===== config.mk =====
export PLATFORM = asap7
export DESIGN_NAME = key_command_decoder
export DESIGN_NICKNAME = d
export VERILOG_FILES = /design/src/rtl/key_command_decoder.sv
export SDC_FILE = /design/constraint.sdc
export NUM_CORES = 1
export LEC_CHECK = 0
export ABC_CLOCK_PERIOD_IN_PS = 325
export BUFFER_PORTS_ARGS = -buffer_cell BUFx2_ASAP7_75t_R
export CORE_ASPECT_RATIO = 1.25
export CORE_MARGIN = 1
export CORE_UTILIZATION = 42
export CORNER = TC
export CTS_CLUSTER_SIZE = 25
export DETAILED_ROUTE_END_ITERATION = 8
export PLACE_DENSITY = 0.62
export SKIP_LAST_GASP = 1
export SYNTH_ARGS = -nofsm -noshare
export SYNTH_HDL_FRONTEND = slang
export SYNTH_SLANG_ARGS = --single-unit

===== constraint.sdc =====
# times in ps, capacitances in fF
create_clock -name clk -period 325 [get_ports clk]
set_input_delay 65 -clock clk [delete_from_list [all_inputs] [get_ports clk]]
set_output_delay 65 -clock clk [all_outputs]
set_load 3 [all_outputs]

===== src/rtl/key_command_decoder.sv =====
// UART key-byte decoder: WASD into held movement bits that expire on move ticks, and
// action keys into a small valid/ready command FIFO. Optional macro: KEYDEC_REPEAT_FILTER_EN.
module key_command_decoder #(
    parameter int FIFO_DEPTH = 4,
    parameter int TICK_DIV   = 10_000_000,
    parameter int HOLD_TICKS = 2
) (
    input  logic       clk,
    input  logic       reset_n,
    input  logic [7:0] rx_data,
    input  logic       rx_valid,
    input  logic       cmd_ready,
    output logic       cmd_valid,
    output logic [1:0] cmd_code,
    output logic [3:0] move_dir,
    output logic       move_tick,
    output logic       overflow,
    input  logic       ovf_clear,
    output logic [7:0] ignored_cnt
);

    localparam int AW  = $clog2(FIFO_DEPTH);
    localparam int TCW = $clog2(TICK_DIV);
    localparam logic [TCW-1:0] TICK_LAST = TCW'(TICK_DIV - 1);
    localparam logic [3:0]     HOLD_LOAD = 4'(HOLD_TICKS);

    function automatic logic [7:0] sat_inc8(input logic [7:0] v);
        return (v == 8'hFF) ? v : v + 8'd1;
    endfunction

    function automatic logic [3:0] hold_dec(input logic [3:0] v);
        return (v == 4'd0) ? v : v - 4'd1;
    endfunction

    logic [3:0]     w_dir;
    logic           w_is_cmd;
    logic [1:0]     w_cmd;
    logic           w_unmapped;
    logic           w_key_v;
    logic           w_cmd_v;
    logic           w_filtered;
    logic           w_push;
    logic           w_pop;
    logic           w_full;
    logic           w_empty;

    logic [TCW-1:0] r_tcnt;
    logic           r_tick;
    logic [3:0]     r_hold [4];
    logic [1:0]     r_mem  [FIFO_DEPTH];
    logic [AW:0]    r_wr_ptr;
    logic [AW:0]    r_rd_ptr;
    logic           r_ovf;
    logic [7:0]     r_ign;

    // Byte classification; bit order of w_dir is {up,down,left,right}
    always_comb begin
        w_dir      = 4'b0000;
        w_is_cmd   = 1'b0;
        w_cmd      = 2'b00;
        w_unmapped = 1'b0;
        case (rx_data)
            8'h57, 8'h77: w_dir = 4'b1000;
            8'h53, 8'h73: w_dir = 4'b0100;
            8'h41, 8'h61: w_dir = 4'b0010;
            8'h44, 8'h64: w_dir = 4'b0001;
            8'h20, 8'h0D: begin w_is_cmd = 1'b1; w_cmd = 2'b00; end
            8'h4A, 8'h6A: begin w_is_cmd = 1'b1; w_cmd = 2'b01; end
            8'h4B, 8'h6B: begin w_is_cmd = 1'b1; w_cmd = 2'b10; end
            8'h58, 8'h78: begin w_is_cmd = 1'b1; w_cmd = 2'b11; end
            default:      w_unmapped = 1'b1;
        endcase
    end

    assign w_key_v = rx_valid && (w_dir != 4'b0000);
    assign w_cmd_v = rx_valid && w_is_cmd;

`ifdef KEYDEC_REPEAT_FILTER_EN
    logic       r_last_v;
    logic [1:0] r_last_code;

    assign w_filtered = r_last_v && (r_last_code == w_cmd);

    // Memory of the last accepted command; forgotten at every move tick
    always_ff @(posedge clk or negedge reset_n) begin
        if (!reset_n) begin
            r_last_v    <= 1'b0;
            r_last_code <= 2'b00;
        end else if (w_cmd_v && !w_filtered) begin
            r_last_v    <= 1'b1;
            r_last_code <= w_cmd;
        end else if (r_tick) begin
            r_last_v    <= 1'b0;
        end
    end
`else
    assign w_filtered = 1'b0;
`endif

    assign w_push = w_cmd_v && !w_filtered;

    // Free-running tick timebase; pulse is registered one cycle after the last count
    always_ff @(posedge clk or negedge reset_n) begin
        if (!reset_n) begin
            r_tcnt <= '0;
            r_tick <= 1'b0;
        end else begin
            r_tcnt <= (r_tcnt == TICK_LAST) ? '0 : r_tcnt + 1'b1;
            r_tick <= (r_tcnt == TICK_LAST);
        end
    end

    // Hold counters: a load beats a coincident tick; index i^1 is the opposite direction
    always_ff @(posedge clk or negedge reset_n) begin
        if (!reset_n) begin
            for (int i = 0; i < 4; i++) r_hold[i] <= 4'd0;
        end else begin
            for (int i = 0; i < 4; i++) begin
                if (w_key_v && w_dir[i])
                    r_hold[i] <= HOLD_LOAD;
                else if (w_key_v && w_dir[i ^ 1])
                    r_hold[i] <= 4'd0;
                else if (r_tick)
                    r_hold[i] <= hold_dec(r_hold[i]);
            end
        end
    end

    assign w_empty = (r_wr_ptr == r_rd_ptr);
    assign w_full  = (r_wr_ptr[AW] != r_rd_ptr[AW]) &&
                     (r_wr_ptr[AW-1:0] == r_rd_ptr[AW-1:0]);
    assign w_pop   = !w_empty && cmd_ready;

    // FIFO: a push into a full queue only succeeds when the head leaves the same cycle
    always_ff @(posedge clk or negedge reset_n) begin
        if (!reset_n) begin
            r_wr_ptr <= '0;
            r_rd_ptr <= '0;
            for (int i = 0; i < FIFO_DEPTH; i++) r_mem[i] <= 2'b00;
        end else begin
            if (w_push && (!w_full || w_pop)) begin
                r_mem[r_wr_ptr[AW-1:0]] <= w_cmd;
                r_wr_ptr <= r_wr_ptr + 1'b1;
            end
            if (w_pop)
                r_rd_ptr <= r_rd_ptr + 1'b1;
        end
    end

    always_ff @(posedge clk or negedge reset_n) begin
        if (!reset_n) begin
            r_ovf <= 1'b0;
            r_ign <= 8'd0;
        end else begin
            if (w_push && w_full && !w_pop)
                r_ovf <= 1'b1;
            else if (ovf_clear)
                r_ovf <= 1'b0;
            if (rx_valid && w_unmapped)
                r_ign <= sat_inc8(r_ign);
        end
    end

    assign cmd_valid   = !w_empty;
    assign cmd_code    = r_mem[r_rd_ptr[AW-1:0]];
    assign move_tick   = r_tick;
    assign overflow    = r_ovf;
    assign ignored_cnt = r_ign;
    assign move_dir    = {r_hold[3] != 4'd0, r_hold[2] != 4'd0,
                          r_hold[1] != 4'd0, r_hold[0] != 4'd0};

endmodule


==> results.sh <==
export IMPL_status="complete, but fails checks"
export IMPL_violations="negative setup slack"
export IMPL_combinationalPowerShare=0.378
export IMPL_start_kind="flip-flop"
export IMPL_rsz0062_at_grt="yes"
export IMPL_htreeDepth=3
export IMPL_power_density_nw_per_um2=11390
export IMPL_highest_layer="M5"
export IMPL_max_freq_mhz=2974
export IMPL_final_setup_tns_ps=-27.00
export IMPL_cts_made_buffers=9
export IMPL_routed_via_density=5.985
export IMPL_p_sw_uw=240.2
export IMPL_wl_m3_um=450
export IMPL_hold_path_class="in2async"
export IMPL_die_height_um=14.10
export IMPL_core_area_um2=114.2
export IMPL_r2r_end="r_tcnt[22]"
export IMPL_critical_path_max_stage_delay_ps=62
export IMPL_period_needed_ps=336.3
export IMPL_postRouteWirelength_um=837
export IMPL_cts_root_buf="BUFx4"
export IMPL_finalHoldViolCount=0
export IMPL_cts_tree="done"
export IMPL_yosysWarnings=1
export IMPL_drtPass1Iterations=3
export IMPL_criticalPathCategory="reg2reg"
export IMPL_ys_types=27
export IMPL_dp_hpwl_um=643
export IMPL_grt_pass1_vias=3196
export IMPL_seqPwrFrac=0.384
export IMPL_setup_slack_ps=-11.28
export IMPL_ys_ff_latch=64
export IMPL_finalCritPeriodShare=1.035
export IMPL_yosysTopAreaCell="DFFASRHQNx1"
export IMPL_ioPinCount=30
export IMPL_yosys_cell_count_top_type="DFFASRHQNx1"
export IMPL_multi_input_comb_area_um2=22.51
export IMPL_m4_length_um=60
export IMPL_r2r_start="r_tcnt[0]"
export IMPL_clock_path_buffers=2
export IMPL_ys_flop_type="DFFASRHQNx1"
export IMPL_max_vdd_ir_drop_mv=4.162
export IMPL_cp_startpoint="r_tcnt[0]"
export IMPL_groute_usage_overall=0.06721
export IMPL_drtIter0Drc=79
export IMPL_die_width_um=11.68
export IMPL_fill_cells=626
export IMPL_required_ps=369
export IMPL_cts_clk_slew_worst_paths_ps=21
export IMPL_num_antenna_cells=0
export IMPL_ys_seq_area_frac=0.4929
export IMPL_placementRows=44
export IMPL_ctsResizeCount=0
export IMPL_fin_nets=456
export IMPL_gp_congestion=0.5612
export IMPL_p_leak_nw=45.17
export IMPL_tightest_slew_ps=116.3
export IMPL_slowest_stage="DFFASRHQNx1"
export IMPL_maxSlewHeadroom=0.6366
export IMPL_postSynthCellCount=320
export IMPL_grt_max_degree=42
export IMPL_timing_critical_path_mode_cell="OR5x1"
export IMPL_syn_mean_instance_area_um2=0.1538
export IMPL_synth_common_cells="64 x DFFASRHQNx1, 43 x INVx1, 19 x NAND2x1"
export IMPL_syn2layout_area_growth_pct=22.33
export IMPL_synthArstFlopShare=1.000
export IMPL_crit_path_cell_trace="OR5x1 -> OR4x1 -> OR5x1 -> OR3x1 -> OR2x2 -> XOR2x2"
export IMPL_die_area_um2=164.8
export IMPL_routedLengthm2_um=301
export IMPL_finalSetupViolCount=4
export IMPL_path_delay_family="simple AND/OR/NAND/NOR gates"
export IMPL_rr_worst_depth=6
export IMPL_regArea_um2=24.26
export IMPL_clock_sinks=64
export IMPL_syn_area_um2=49.22
export IMPL_gr_total_overflow=0
export IMPL_p_int_uw=445.5
export IMPL_io_buffers=29
export IMPL_p_sw_frac=0.3503
export IMPL_slew_violations=0
export IMPL_ant_nets=0
export IMPL_grt_pass1_wl_um=1422
export IMPL_clock_latency_ps=62
export IMPL_clockPowerShare=0.238
export IMPL_drc=0
export IMPL_path_depth=6
export IMPL_placedCellCount=517
export IMPL_route_vias_total=3208
export IMPL_cap_violations=0
export IMPL_worstPathArrival_ps=381
export IMPL_start_util=0.4310
export IMPL_critPathBufInv=0
export IMPL_endpoint_kind="flip-flop"
export IMPL_final_cells=536
export IMPL_fin_skew_ps=4.214
export IMPL_pre_cts_slack_ps=-11.98
export IMPL_detail_route_wl_per_cell_um=1.562
export IMPL_yosys_top_cells_area="DFFASRHQNx1 49%, XNOR2x2 5.9%, XOR2x2 4.6%"
export IMPL_crit_fanout=6
export IMPL_netlist_area_leader_share=0.4929
export IMPL_regToRegSetupSlack_ps=-11
export IMPL_layout_drive_gt1_share=0.3504
power by group through the flow:
stage | combinational, mW | sequential [mW] | clock [mW]
2_1_floorplan | 0.200 | 0.267 | 0
3_3_place_gp | 0.256 | 0.269 | 0
3_5_place_dp | 0.257 | 0.270 | 0
4_1_cts | 0.259 | 0.264 | 0.167
5_1_grt | 0.272 | 0.267 | 0.175
6_report | 0.259 | 0.263 | 0.163
state kept, by name, indices dropped and copies added, names as in the netlist:
register / count
r_hold: 16
ignored_cnt: 8
r_rd_ptr: 3
move_tick: 1
r_wr_ptr: 3
overflow: 1
r_tcnt: 24
r_mem: 8
cell usage in the layout (no fill, tap or decap):
cell | netlist | routed
DFFASRHQNx1 | 64 | 64
TIEHIx1 | 1 | 64
INVx1 | 43 | 43
BUFx2 | 6 | 32
BUFx3 | 1 | 26
NAND2x1 | 19 | 19
XNOR2x2 | 18 | 18
AND2x2 | 18 | 18
AND3x1 | 15 | 15
XOR2x2 | 14 | 14
AND4x1 | 13 | 13
OA21x2 | 13 | 13
OR2x2 | 12 | 12
OAI21x1 | 12 | 12
NOR2x1 | 12 | 12
AO21x1 | 10 | 10
OR3x1 | 10 | 10
OR5x1 | 9 | 9
BUFx4 | 0 | 9
OR4x1 | 8 | 8
OA211x2 | 6 | 6
AOI21x1 | 5 | 5
AND5x1 | 4 | 4
AO211x2 | 3 | 3
INVx3 | 0 | 2
XNOR2x1 | 1 | 1
AND2x4 | 1 | 1
AO32x1 | 1 | 1
AOI211x1 | 1 | 1
BUFx10 | 0 | 1
BUFx8 | 0 | 1
BUFx6f | 0 | 1
repair_timing:
| item | in CTS | in global routing |
|---|---|---|
| endpoints found under the setup margin | 5 | 7 |
| pin swaps | 1 | 3 |
| setup buffers | 0 | 3 |
| hold buffers | 0 | 0 |
how the worst max path moves through the flow:
stage                            end  slack (ps)
after detailed placement  r_tcnt[22]         -12
after global placement    r_tcnt[22]         -10
after floorplan           r_tcnt[22]         -34
after CTS                 r_tcnt[22]         -16
final                     r_tcnt[22]         -11
after global routing      r_tcnt[22]         -18
area by class of cell:
cell class / instances / area share
Sequential cell: 64 / 0.4029
Multi-Input combinational cell: 205 / 0.3738
Timing Repair Buffer: 56 / 0.07530
Tie cell: 64 / 0.04649
Tap cell: 88 / 0.04262
Inverter: 43 / 0.03123
Clock buffer: 14 / 0.02518
Clock inverter: 2 / 0.002421
per-layer routing:
metal  vias to the layer above  global-route usage
M7                           -                   0
M5                           0             0.02432
M1                        1262                   -
M2                        1795              0.1368
M3                         122              0.1424
M6                           0                   0
M4                          29             0.02346
metrics by stage:
stage               hold WS (ps)  instance area (um2)  power, mW  utilization
floorplan                  43.84                51.98     0.4665            -
global placement           56.55                58.29     0.5249       0.5105
detailed placement         56.72                58.29     0.5271       0.5105
CTS                        16.37                59.95     0.6899       0.5250
global route               14.36                60.22     0.7137       0.5273
finish                     14.63                60.22     0.6857       0.5273
kinds of logic (layout without fill, tap and decap cells):
kind of cell	count (synthesis)	count (layout)	share of synthesized area
buf+inv	50	115	0.04887
compound gates	51	51	0.1194
other cells	1	64	0.0008886
flops	64	64	0.4929
simple gates	121	121	0.2302
xor+xnor	33	33	0.1078
Power figures use the tool's default switching activity.
